### src/rtl/booth_pkg.sv
// booth_pkg: shared width default, FSM state encoding and Booth op decode
package booth_pkg;
  localparam int WIDTH_DEF = 16;
  typedef enum logic [1:0] {IDLE, RUN, DONE} state_e;
  typedef enum logic [1:0] {NOP, ADD, SUB} booth_op_e;
  function automatic booth_op_e booth_op(input logic [1:0] pair);
    return pair == 2'b01 ? ADD : pair == 2'b10 ? SUB : NOP;
  endfunction
endpackage

### src/rtl/booth_step.sv
// booth_step: one radix-2 Booth add/sub then arithmetic right shift (acc_i/q_i/qm1_i/a_i -> acc_o/q_o/qm1_o)
module booth_step import booth_pkg::*; #(
  parameter int WIDTH = WIDTH_DEF
) (
  input  logic [WIDTH:0]   acc_i,
  input  logic [WIDTH-1:0] q_i,
  input  logic             qm1_i,
  input  logic [WIDTH-1:0] a_i,
  output logic [WIDTH:0]   acc_o,
  output logic [WIDTH-1:0] q_o,
  output logic             qm1_o
);
  booth_op_e op;
  logic [WIDTH:0] ax;
  logic [WIDTH:0] sum;
  always_comb begin
    op  = booth_op({q_i[0], qm1_i});
    ax  = {a_i[WIDTH-1], a_i};
    sum = op == ADD ? acc_i + ax : op == SUB ? acc_i + ~ax + (WIDTH+1)'(1) : acc_i;
  end
  assign acc_o = {sum[WIDTH], sum[WIDTH:1]};
  assign q_o   = {sum[0], q_i[WIDTH-1:1]};
  assign qm1_o = q_i[0];
endmodule

### src/rtl/booth_seq_mult.sv
// booth_seq_mult: sequential signed Booth multiplier; in_valid/in_ready/a/b in, out_valid/out_ready/p out, busy
module booth_seq_mult import booth_pkg::*; #(
  parameter int WIDTH = WIDTH_DEF
) (
  input  logic               clk,
  input  logic               rst_n,
  input  logic               in_valid,
  output logic               in_ready,
  input  logic [WIDTH-1:0]   a,
  input  logic [WIDTH-1:0]   b,
  output logic               out_valid,
  input  logic               out_ready,
  output logic [2*WIDTH-1:0] p,
  output logic               busy
);
  localparam int CW = $clog2(WIDTH);
  localparam logic [CW-1:0] LAST = CW'(WIDTH-1);
  state_e state_q;
  logic [CW-1:0] cnt_q;
  logic [WIDTH:0] acc_q, acc_d;
  logic [WIDTH-1:0] q_q, q_d, a_q;
  logic qm1_q, qm1_d;
  logic [2*WIDTH-1:0] p_q;
  logic out_valid_q;
  booth_step #(.WIDTH(WIDTH)) u_step (
    .acc_i(acc_q),
    .q_i  (q_q),
    .qm1_i(qm1_q),
    .a_i  (a_q),
    .acc_o(acc_d),
    .q_o  (q_d),
    .qm1_o(qm1_d)
  );
  always_ff @(posedge clk) begin
    if (!rst_n) begin
      state_q     <= IDLE;
      cnt_q       <= '0;
      acc_q       <= '0;
      q_q         <= '0;
      qm1_q       <= 1'b0;
      a_q         <= '0;
      p_q         <= '0;
      out_valid_q <= 1'b0;
    end else begin
      case (state_q)
        IDLE: if (in_valid) begin
          a_q     <= a;
          acc_q   <= '0;
          q_q     <= b;
          qm1_q   <= 1'b0;
          cnt_q   <= '0;
          state_q <= RUN;
        end
        RUN: begin
          acc_q <= acc_d;
          q_q   <= q_d;
          qm1_q <= qm1_d;
          cnt_q <= cnt_q + CW'(1);
          if (cnt_q == LAST) begin
            p_q         <= {acc_d[WIDTH-1:0], q_d};
            out_valid_q <= 1'b1;
            state_q     <= DONE;
          end
        end
        DONE: if (out_ready) begin
          out_valid_q <= 1'b0;
          state_q     <= IDLE;
        end
        default: state_q <= IDLE;
      endcase
    end
  end
  assign in_ready  = state_q == IDLE;
  assign busy      = state_q != IDLE;
  assign out_valid = out_valid_q;
  assign p         = p_q;
endmodule
### config.mk
export PLATFORM = ihp-sg13g2
export DESIGN_NAME = booth_seq_mult
export DESIGN_NICKNAME = d
export VERILOG_FILES = /design/src/rtl/booth_pkg.sv /design/src/rtl/booth_step.sv /design/src/rtl/booth_seq_mult.sv
export SDC_FILE = /design/constraint.sdc
export NUM_CORES = 1
export LEC_CHECK = 0
export ABC_AREA = 1
export BUFFER_PORTS_ARGS = -buffer_cell sg13g2_buf_1
export CAP_MARGIN = 20
export CORE_UTILIZATION = 59
export CTS_CLUSTER_SIZE = 7
export DETAILED_ROUTE_END_ITERATION = 10
export GPL_ROUTABILITY_DRIVEN = 0
export MAX_ROUTING_LAYER = Metal4
export PLACE_DENSITY_LB_ADDON = 0.08
export REMOVE_ABC_BUFFERS = 1
export SLEW_MARGIN = 30
export SYNTH_ARGS = -nofsm -noshare
export SYNTH_HDL_FRONTEND = slang
export SYNTH_HIERARCHICAL = 1
export SYNTH_SLANG_ARGS = --single-unit
### constraint.sdc
create_clock -name clk -period 2.5 [get_ports clk]
set_input_delay 0.25 -clock clk [delete_from_list [all_inputs] [get_ports clk]]
set_output_delay 0.25 -clock clk [all_outputs]
set_load 0.05 [all_outputs]
==> results of run 1 <==
per-stage QoR:
| stage | instances | util | total power, W | instance area (um^2) | hold slack [ns] |
|---|---|---|---|---|---|
| after floorplan | 789 | - | 0.00229 | 10100 | 0.266 |
| after global placement | 909 | 0.683 | 0.00239 | 10900 | 0.284 |
| after detailed placement | 909 | 0.683 | 0.00241 | 10900 | 0.289 |
| after CTS | 944 | 0.716 | 0.00329 | 11400 | 0.0993 |
| after global routing | 974 | 0.732 | 0.00344 | 11700 | 0.0878 |
| final | 974 | 0.732 | 0.00331 | 11700 | 0.113 |
cells by family after synthesis:
group,Yosys count
and+or+nand+nor,360
buffers and inverters,152
AOI/OAI and AO/OA,138
DFF,89
xor gates and xnor gates,11
other,1
how the worst max path moves through the flow:
stage / cells after the start / from / slack (ns) / endpoint
after global routing: 36 / a_q[1]$_SDFFE_PN0P_ / -0.28 / acc_q[15]$_SDFFE_PN0P_
after CTS: 27 / acc_q[1]$_SDFFE_PN0P_ / 0.003 / p[31]$_SDFFE_PN0P_
after detailed placement: 27 / a_q[1]$_SDFFE_PN0P_ / -0.09 / p[31]$_SDFFE_PN0P_
final: 36 / a_q[1]$_SDFFE_PN0P_ / -0.08 / acc_q[15]$_SDFFE_PN0P_
after floorplan: 6 / state_q[0]$_SDFFE_PN0P_ / 0.02 / q_q[0]$_SDFFE_PN0P_
after global placement: 38 / a_q[1]$_SDFFE_PN0P_ / 0.09 / p[31]$_SDFFE_PN0P_
power by group:
part | switching, W | internal, W
registers | 0.0000320 | 0.00200
logic | 0.000269 | 0.000147
clock network | 0.000373 | 0.000491
cell usage in the layout (no fill, tap or decap), drive strengths merged:
cell,synthesis,final
buf,50,178
nand2,122,122
inv,102,109
tiehi,1,89
dfrbpq,89,89
nand3,76,76
a21oi,69,69
nor2,69,69
o21ai,46,46
nor2b,43,43
nand2b,41,41
a22oi,21,21
xnor2,6,6
xor2,5,5
nand3b,4,4
nor3,4,4
a221oi,2,2
and3,1,1
synthesized netlist by cell type (21+ instances only):
| cell type | instances |
|---|---|
| a22oi_1 | 21 |
| nor2b_1 | 43 |
| a21oi_1 | 68 |
| dfrbpq_1 | 89 |
| o21ai_1 | 46 |
| inv_1 | 101 |
| nand2_2 | 21 |
| nand3_1 | 76 |
| buf_1 | 45 |
| nand2_1 | 101 |
| nor2_1 | 68 |
| nand2b_1 | 41 |
timing repair:
action | in CTS | in global routing
setup endpoints to repair | 4 | 10
resized for setup | 5 | 11
hold endpoints to repair | 0 | 0
setup buffers | 11 | 30
pin swaps | 6 | 13
sequential cells by signal, summed over array words and instances (netlist names):
signal     cells
q_q           16
cnt_q          4
out_valid      1
a_q           16
qm1_q          1
p             32
state_q        2
acc_q         17
routing by layer:
layer	up-vias	global-route usage	wire, um
Metal2	2325	0.258	10500
Metal5	-	-	0
Metal4	0	0.00563	1020
Metal3	174	0.142	7710
Metal1	2799	-	-
critical path: cells and delay by family, from the launching register on:
family | cells | cell delay (ns)
compound gates | 1 | 0.06
xor+xnor | 1 | 0.15
buf+inv | 1 | 0.08
flops | 1 | 0.21
simple gates | 33 | 1.99
cell type report:
type | instances | area, um^2 | share of cell area
multi-input combinational | 509 | 4530 | 0.387
sequential | 89 | 4360 | 0.373
timing repair buffer | 161 | 1170 | 0.0998
tie | 89 | 646 | 0.0552
inverter | 102 | 561 | 0.0479
clock buffer | 17 | 392 | 0.0335
clock inverter | 7 | 38.1 | 0.00326
==> summary.txt, run 1 <==
Cts hold-fix bufs -> 0
WHS Path Cells -> 3
Period minus WS final -> 2.58 ns
MaxCap Viol Count -> 0
Post-DR wirelength/cell -> 19.8 um
Dominant synthesized flop cell -> dfrbpq_1
Clk_skew -> 0.00419 ns
CTS Sinks -> 89
Antenna violations before repair -> 0
Max-fanout violation count -> 1
R2R cell count -> 36
Final WL -> 19.3 mm
Share of layout cells above drive strength 1 -> 0.0595
Num ports -> 71
Synth area leader -> dfrbpq_1
Ranking of synthesized cells by area -> dfrbpq_1, nand2_1, nand3_1
Largest net degree at the start of global routing -> 17
Full die area -> 26,800 um^2
Status -> finished with violations
Clock latency at the later pin of the worst-skew pair -> 0.34 ns
Place WS -> -0.0950 ns
Failing checks -> fanout limit, setup timing
Power Dens Cells -> 283 nW/um^2
I/O Buffers -> 70
First-pass GRT wire length -> 30.9 mm
Row Count -> 33
Hold Crit Class -> input pin to register
R2R Path End -> acc_q[15]$_SDFFE_PN0P_
Final setup fails -> 4
Area Growth Syn to Fin -> 19.6%
Cts bufs inserted -> 17
Mapped Area -> 9790 um^2
Post-synthesis xor/xnor area fraction -> 0.0163
Fillers -> 789
CP max stage delay -> 0.21 ns
Final Hold Vio Count -> 0
TritonCTS clock tree -> built
Clock-pin slew on the worst setup and hold paths -> 0.04 ns
Seq/Total Area, Yosys -> 0.446
Vias -> 5,298
Overall routing resource usage -> 0.136
Initial DRC count -> 459
1st-pass router iterations -> 5
WS Path Type -> register to register
End of the worst hold path -> a_q[6]$_SDFFE_PN0P_
Simple-gate share of the synthesized area -> 0.309
Unrepaired setup endpoints after global routing -> yes
Critical path arrival -> 2.80 ns
Syn Area/Cell -> 13.0 um^2
Library cells used by synthesis -> 24
Flops & latches, synth -> 89
CP max-delay cell -> dfrbpq_2
Multiplexer share of the synthesized area -> 0
Crit-path max FO -> 4
Worst path required time -> 2.72 ns
Critical Path Most Common Cell -> nand2_2
Hold path start -> a[6]
Max Freq -> 387 MHz
Compound-Gate Fraction of Synth Area -> 0.133
Root buffer cell -> buf_4
H-tree Lvls -> 4
Cells after synthesis -> 751
Pins Over Slew Limit -> 0
Max clock buf depth -> 2
Top cell type's share of synthesized area -> 0.446
Initial core utilization -> 0.612
Final Worst Setup Slack -> -0.0845 ns
Tapcell count -> 0
Remaining DRCs -> 0
Leakage -> 318 nW
Peak VDD IR -> 0.00290 V
# diodes -> 0
Worst Tran Pin Value -> 0.361 ns
Die W -> 164 um
Crit. End Element -> register
Worst reg2reg setup slack -> -0.08 ns
Ys Warns -> 4
Vias in the first global route -> 5,240
Launching point of the worst reg2reg path -> a_q[1]$_SDFFE_PN0P_
Antenna viol nets, final -> 0
Startpoint Class -> register
Largest family of logic cells by synthesized area -> simple AND/OR/NAND/NOR gates
Worst rel slew slack -> 0.856
Core area -> 16,000 um^2
Fin nets -> 1,005
Via/cell ratio -> 5.44
HPWL after DPL -> 14.3 mm
Setup TNS Final -> -0.219 ns
Crit share post-route -> 1.03
Overflow after GRT -> 0
Die height -> 164 um
(Power assumes the default switching activity.)
==> run 2, diff against run 1 <==
SETUP_SLACK_MARGIN = 0.05   (was default)
==> run 2 against run 1 <==
  * The run still ends with fanout limit, setup timing unresolved
  * Count of clock-buffer cells in the layout unchanged
  * Sequential share of layout area is 0.14 points lower
  * Clock skew hardly changed
  * Routed wire length rose by 1.2%
  * Setup slack got worse by 0.0019 ns
  * Non-clock buffer count grew 5
  * Fmax about the same
  * Via count rose by 0.85%
  * Register-to-register slack about the same
  * Largest cell class unchanged
==> summary.txt, run 2 (synthesized netlist as in run 1, its figures left out) <==
Worst setup startpoint -> a_q[1]$_SDFFE_PN0P_ (unchanged)
First-pass GRT wire length -> 31.1 mm (was 30.9 mm)
Startpoint Class -> register (unchanged)
Metal3 WL post-DR -> 7.75 mm (was 7.71 mm)
I/O Buffers -> 70 (unchanged)
WS Path Type -> register to register (unchanged)
H-tree Lvls -> 4 (unchanged)
Unrepaired setup endpoints after global routing -> yes (unchanged)
Worst Tran Pin Value -> 0.323 ns (was 0.361 ns)
Clk_skew -> 0.00384 ns (was 0.00419 ns)
Hold Crit Class -> input pin to register (unchanged)
Vias in the first global route -> 5,269 (was 5,240)
Max reg flops -> 32 (unchanged)
Vias -> 5,343 (was 5,298)
Routed length on Metal2 -> 10.6 mm (was 10.5 mm)
Period minus WS final -> 2.59 ns (was 2.58 ns)
Final Non-Filler Cells -> 979 (was 974)
Row Count -> 33 (unchanged)
Overflow after GRT -> 0 (unchanged)
Initial core utilization -> 0.612 (unchanged)
Failing checks -> fanout limit, setup timing (unchanged)
TritonCTS clock tree -> built (unchanged)
Antenna viol nets, final -> 0 (unchanged)
Num ports -> 71 (unchanged)
Die W -> 164 um (unchanged)
Root buffer cell -> buf_4 (unchanged)
Remaining DRCs -> 0 (unchanged)
Core area -> 16,000 um^2 (unchanged)
MaxCap Viol Count -> 0 (unchanged)
Final WL -> 19.5 mm (was 19.3 mm)
Clock-pin slew on the worst setup and hold paths -> 0.04 ns (about the same)
Max-fanout violation count -> 1 (unchanged)
Hold path start -> a[6] (unchanged)
Switching share of power -> 0.204 (about the same)
Overall routing resource usage -> 0.137 (was 0.136)
HPWL after DPL -> 14.3 mm (unchanged)
Commonest non-fill, non-tap cell in the layout -> buf_1 (unchanged)
Flop pwr share -> 0.612 (was 0.613)
Launching point of the worst reg2reg path -> a_q[1]$_SDFFE_PN0P_ (unchanged)
Via/cell ratio -> 5.46 (was 5.44)
Cts bufs inserted -> 17 (unchanged)
Worst rel slew slack -> 0.871 (was 0.856)
Clock power share -> 0.261 (about the same)
Area Growth Syn to Fin -> 20.0% (was 19.6%)
Leakage -> 316 nW (was 318 nW)
Post-layout util -> 0.735 (was 0.732)
CTS Sinks -> 89 (unchanged)
Multi-input logic area -> 4540 um^2 (was 4530 um^2)
Post-DR wirelength/cell -> 19.9 um (was 19.8 um)
Gate power share -> 0.127 (was 0.126)
Die height -> 164 um (unchanged)
Tapcell count -> 0 (unchanged)
Max clock buf depth -> 2 (unchanged)
Max Freq -> 387 MHz (about the same)
Inst Count DP -> 909 (unchanged)
Power Dens Cells -> 282 nW/um^2 (was 283 nW/um^2)
Share of layout cells above drive strength 1 -> 0.0613 (was 0.0595)
Fillers -> 781 (was 789)
Critical path arrival -> 2.80 ns (about the same)
Initial DRC count -> 478 (was 459)
Pins Over Slew Limit -> 0 (unchanged)
Largest net degree at the start of global routing -> 17 (unchanged)
Final Hold Vio Count -> 0 (unchanged)
Register area -> 4360 um^2 (unchanged)
Metal4 WL -> 1.16 mm (was 1.02 mm)
Most frequent cells in the layout -> buf_1, inv_1, nand2_1 (unchanged)
1st-pass router iterations -> 5 (unchanged)
Final Worst Setup Slack -> -0.0865 ns (was -0.0845 ns)
Full die area -> 26,800 um^2 (unchanged)
Status -> finished with violations (unchanged)
Placed Area -> 10,900 um^2 (unchanged)
Fin nets -> 1,010 (was 1,005)
Cell internal pwr -> 0.00264 W (was 0.00263 W)
Final setup fails -> 4 (unchanged)
Crit share post-route -> 1.03 (about the same)
# diodes -> 0 (unchanged)
Post-route cell area -> 11,700 um^2 (about the same)
Antenna violations before repair -> 0 (unchanged)
Crit-path max FO -> 4 (unchanged)
Worst path required time -> 2.72 ns (about the same)
Peak VDD IR -> 0.00304 V (was 0.00290 V)
Setup TNS Final -> -0.207 ns (was -0.219 ns)
Crit. End Element -> register (unchanged)
Sw Pwr -> 0.000678 W (was 0.000673 W)
Clock latency at the later pin of the worst-skew pair -> 0.34 ns (about the same)
[run 2: timing repair]
item	CTS	global route
endpoints found under the setup margin	5	11
gates resized for setup	8	10
setup buffers	17	30
gates cloned	0	0
hold buffers	0	0
pin swaps	7	14
[run 2: final timing paths]
check | end | slack [ns] | depth (start not counted)
min | a_q[6]$_SDFFE_PN0P_ | 0.11 | 3
max | acc_q[15]$_SDFFE_PN0P_ | -0.09 | 27
max reg2reg | acc_q[15]$_SDFFE_PN0P_ | -0.09 | 27
min reg2reg | cnt_q[3]$_SDFFE_PN0P_ | 0.30 | 2
[run 2: cell type report]
class                      count  share of cell area
multi-input combinational    509               0.387
clock inverter                 7             0.00324
sequential                    89               0.371
inverter                     102              0.0477
tie                           89              0.0550
clock buffer                  17              0.0334
timing repair buffer         166               0.103
[run 2: per-stage QoR]
| stage | total power (W) | setup slack [ns] | hold WS (ns) |
|---|---|---|---|
| floorplan | 0.00229 | 0.0235 | 0.266 |
| global placement | 0.00239 | 0.0884 | 0.284 |
| detailed placement | 0.00241 | -0.0950 | 0.289 |
| CTS | 0.00329 | 0.0525 | 0.0993 |
| global route | 0.00345 | -0.275 | 0.0919 |
| finish | 0.00331 | -0.0865 | 0.115 |
[run 2: per-layer routing]
metal / vias up / GRT usage / part of all wire
Metal1: 2810 / - / -
Metal2: 2319 / 0.258 / 0.54
Metal4: 0 / 0.00580 / 0.059
Metal5: - / - / 0
Metal3: 214 / 0.143 / 0.40
[run 2: worst max-delay path: stages, from the launching register on]
cell	delay, ns
dfrbpq_2	0.20
buf_1	0.07
buf_1	0.10
nor2_1	0.11
nor2b_2	0.05
o21ai_1	0.14
nand2_2	0.10
o21ai_1	0.09
nand2_2	0.11
nand3_1	0.08
nand3_1	0.11
nand3_1	0.08
nand3_1	0.11
nand3_1	0.08
nand3_1	0.12
nand3_1	0.07
nand3_1	0.11
nand2_2	0.06
nand3_1	0.12
nand2_2	0.06
nand3_1	0.07
nand2_1	0.05
nor2_2	0.03
nor2b_1	0.08
nand2_2	0.08
buf_1	0.08
a22oi_1	0.07
nor2_1	0.04
[run 2: power groups by stage]
stage               combinational (W)  clock, W  sequential (W)
floorplan                    0.000257         0         0.00204
global placement             0.000345         0         0.00204
detailed placement           0.000360         0         0.00205
CTS                          0.000379  0.000885         0.00203
global route                 0.000476  0.000939         0.00203
finish                       0.000422  0.000865         0.00203
==> run 3, diff against run 2 <==
CELL_PAD_IN_SITES_DETAIL_PLACEMENT = 1   (was default)
CELL_PAD_IN_SITES_GLOBAL_PLACEMENT = 2   (was default)
CORE_UTILIZATION = 37   (was 59)
==> run 3 against run 2 <==
  * The run still ends with fanout limit, setup timing unresolved
  * Final area increased by 9.9%
  * Core utilization decreased by 23 points
  * Clock skew about the same
  * Non-clock buffer count increased by 100
  * Fmax decreased by 2.2%
  * Clock power increased by 66%
  * Sequential share of layout area decreased by 3.4 points
  * Setup slack got worse by 0.058 ns
  * Count of clock-buffer cells in the layout unchanged
  * Die area increased by 46%
  * Largest cell class unchanged
  * Highest routed layer unchanged
==> summary.txt, run 3 (synthesized netlist as in run 1, its figures left out) <==
Max Freq -> 378 MHz (was 387 MHz)
R2R cell count -> 30 (was 27)
Cts bufs inserted -> 17 (unchanged)
1st-pass router iterations -> 4 (was 5)
WS Path Type -> register to register (unchanged)
Tapcell count -> 0 (unchanged)
Clock-pin slew on the worst setup and hold paths -> 0.03 ns (was 0.04 ns)
Final WL -> 26.3 mm (was 19.5 mm)
Crit. End Element -> register (unchanged)
Antenna viol nets, final -> 0 (unchanged)
Largest net degree at the start of global routing -> 17 (unchanged)
Row Count -> 42 (was 33)
Remaining DRCs -> 0 (unchanged)
Full die area -> 39,100 um^2 (was 26,800 um^2)
Leakage -> 740 nW (was 316 nW)
Commonest non-fill, non-tap cell in the layout -> buf_1 (unchanged)
Core area -> 25,800 um^2 (was 16,000 um^2)
Num ports -> 71 (unchanged)
Hold Crit Class -> input pin to register (unchanged)
Worst reg2reg setup slack -> -0.14 ns (was -0.09 ns)
Max reg flops -> 32 (unchanged)
Initial core utilization -> 0.380 (was 0.612)
H-tree Lvls -> 4 (unchanged)
Power Dens Cells -> 313 nW/um^2 (was 282 nW/um^2)
Share of layout cells above drive strength 1 -> 0.0760 (was 0.0613)
CTS Sinks -> 89 (unchanged)
Metal3 WL post-DR -> 10.6 mm (was 7.75 mm)
Vias in the first global route -> 6,490 (was 5,269)
Startpoint Class -> register (unchanged)
Worst path required time -> 2.69 ns (was 2.72 ns)
Post-DR wirelength/cell -> 24.4 um (was 19.9 um)
Die W -> 198 um (was 164 um)
WHS Path Cells -> 3 (unchanged)
Total chip power -> 0.00404 W (was 0.00331 W)
Clk_skew -> 0.00420 ns (was 0.00384 ns)
Max clock buf depth -> 2 (unchanged)
Vias -> 5,769 (was 5,343)
Unrepaired setup endpoints after global routing -> yes (unchanged)
Critical path arrival -> 2.83 ns (was 2.80 ns)
Peak VDD IR -> 0.00348 V (was 0.00304 V)
Via/cell ratio -> 5.35 (was 5.46)
Hold path start -> a[3] (was a[6])
Critical Path Most Common Cell -> buf_1 (was nand3_1)
CP max stage delay -> 0.21 ns (was 0.20 ns)
Overflow after GRT -> 0 (unchanged)
# diodes -> 0 (unchanged)
TritonCTS clock tree -> built (unchanged)
MaxCap Viol Count -> 0 (unchanged)
Final Hold Vio Count -> 0 (unchanged)
HPWL after DPL -> 16.9 mm (was 14.3 mm)
Worst rel slew slack -> 0.874 (was 0.871)
Antenna violations before repair -> 0 (unchanged)
Die height -> 198 um (was 164 um)
Root buffer cell -> buf_8 (was buf_4)
Crit share post-route -> 1.06 (was 1.03)
Initial DRC count -> 302 (was 478)
Metal4 WL -> 1.10 mm (was 1.16 mm)
Final setup fails -> 10 (was 4)
Final Worst Setup Slack -> -0.144 ns (was -0.0865 ns)
CP max-delay cell -> dfrbpq_2 (unchanged)
First-pass GRT wire length -> 44.1 mm (was 31.1 mm)
Clock latency at the later pin of the worst-skew pair -> 0.30 ns (was 0.34 ns)
Most frequent cells in the layout -> buf_1, inv_1, tiehi (was buf_1, inv_1, nand2_1)
Fin nets -> 1,110 (was 1,010)
I/O Buffers -> 70 (unchanged)
R2R Path End -> p[22]$_SDFFE_PN0P_ (was acc_q[15]$_SDFFE_PN0P_)
Max-fanout violation count -> 1 (unchanged)
Launching point of the worst reg2reg path -> a_q[1]$_SDFFE_PN0P_ (unchanged)
Area Growth Syn to Fin -> 32.0% (was 20.0%)
Overall routing resource usage -> 0.136 (was 0.137)
Period minus WS final -> 2.64 ns (was 2.59 ns)
Worst Tran Pin Value -> 0.317 ns (was 0.323 ns)
Status -> finished with violations (unchanged)
Routed length on Metal2 -> 14.7 mm (was 10.6 mm)
Fillers -> 1,978 (was 781)
Failing checks -> fanout limit, setup timing (unchanged)
Setup TNS Final -> -0.957 ns (was -0.207 ns)
End of the worst hold path -> a_q[3]$_SDFFE_PN0P_ (was a_q[6]$_SDFFE_PN0P_)
Crit-path max FO -> 3 (was 4)
Pins Over Slew Limit -> 0 (unchanged)
==> run 3: final cells by class <==
cell class / instances / area [um^2] / share of cell area
tie cells: 89 / 646 / 0.0500
clock inverters: 7 / 38.1 / 0.00295
multi-input cells: 509 / 4580 / 0.355
flip-flops and latches: 89 / 4360 / 0.338
clock buffers: 17 / 749 / 0.0580
inverters: 102 / 561 / 0.0434
repair buffers: 266 / 1970 / 0.153
==> run 3: worst max path at each step <==
stage,start,end,slack [ns]
2_1_floorplan,state_q[0]$_SDFFE_PN0P_,q_q[0]$_SDFFE_PN0P_,0.02
3_3_place_gp,a_q[1]$_SDFFE_PN0P_,p[31]$_SDFFE_PN0P_,0.02
3_5_place_dp,a_q[1]$_SDFFE_PN0P_,p[31]$_SDFFE_PN0P_,-0.23
4_1_cts,acc_q[1]$_SDFFE_PN0P_,p[31]$_SDFFE_PN0P_,0.03
5_1_grt,a_q[1]$_SDFFE_PN0P_,p[31]$_SDFFE_PN0P_,-0.38
6_report,a_q[1]$_SDFFE_PN0P_,p[22]$_SDFFE_PN0P_,-0.14
==> run 3: report_power, final <==
group	switching, W	internal, W
Sequential	0.0000327	0.00200
Combinational	0.000346	0.000231
Clock	0.000469	0.000966
==> run 3: repair_timing <==
item	CTS	global route
hold buffers	0	0
setup buffers	191	38
endpoints found under the setup margin	9	27
resized for setup	12	24
pin swaps	13	16
==> run 3: per-stage QoR <==
stage | utilization | setup WS, ns | cell area, um^2 | hold slack [ns] | std cells
2_1_floorplan | - | 0.0235 | 10100 | 0.266 | 789
3_3_place_gp | 0.427 | 0.0203 | 11000 | 0.278 | 918
3_5_place_dp | 0.427 | -0.230 | 11000 | 0.281 | 918
4_1_cts | 0.512 | 0.0342 | 13200 | 0.124 | 1129
5_1_grt | 0.501 | -0.377 | 12900 | 0.127 | 1079
6_report | 0.501 | -0.144 | 12900 | 0.146 | 1079
==> run 3: critical path: cells and delay by family (launching register included) <==
| kind | cells | cell delay (ns) |
|---|---|---|
| xor+xnor | 1 | 0.11 |
| simple gates | 9 | 0.69 |
| buf+inv | 14 | 0.96 |
| flops | 1 | 0.21 |
| compound gates | 6 | 0.55 |
==> run 3: per-layer routing <==
layer,share of wire,GRT usage,up-vias
Metal1,-,-,3015
Metal2,0.56,0.258,2630
Metal3,0.40,0.137,124
Metal4,0.042,0.0134,0
Metal5,0,-,-
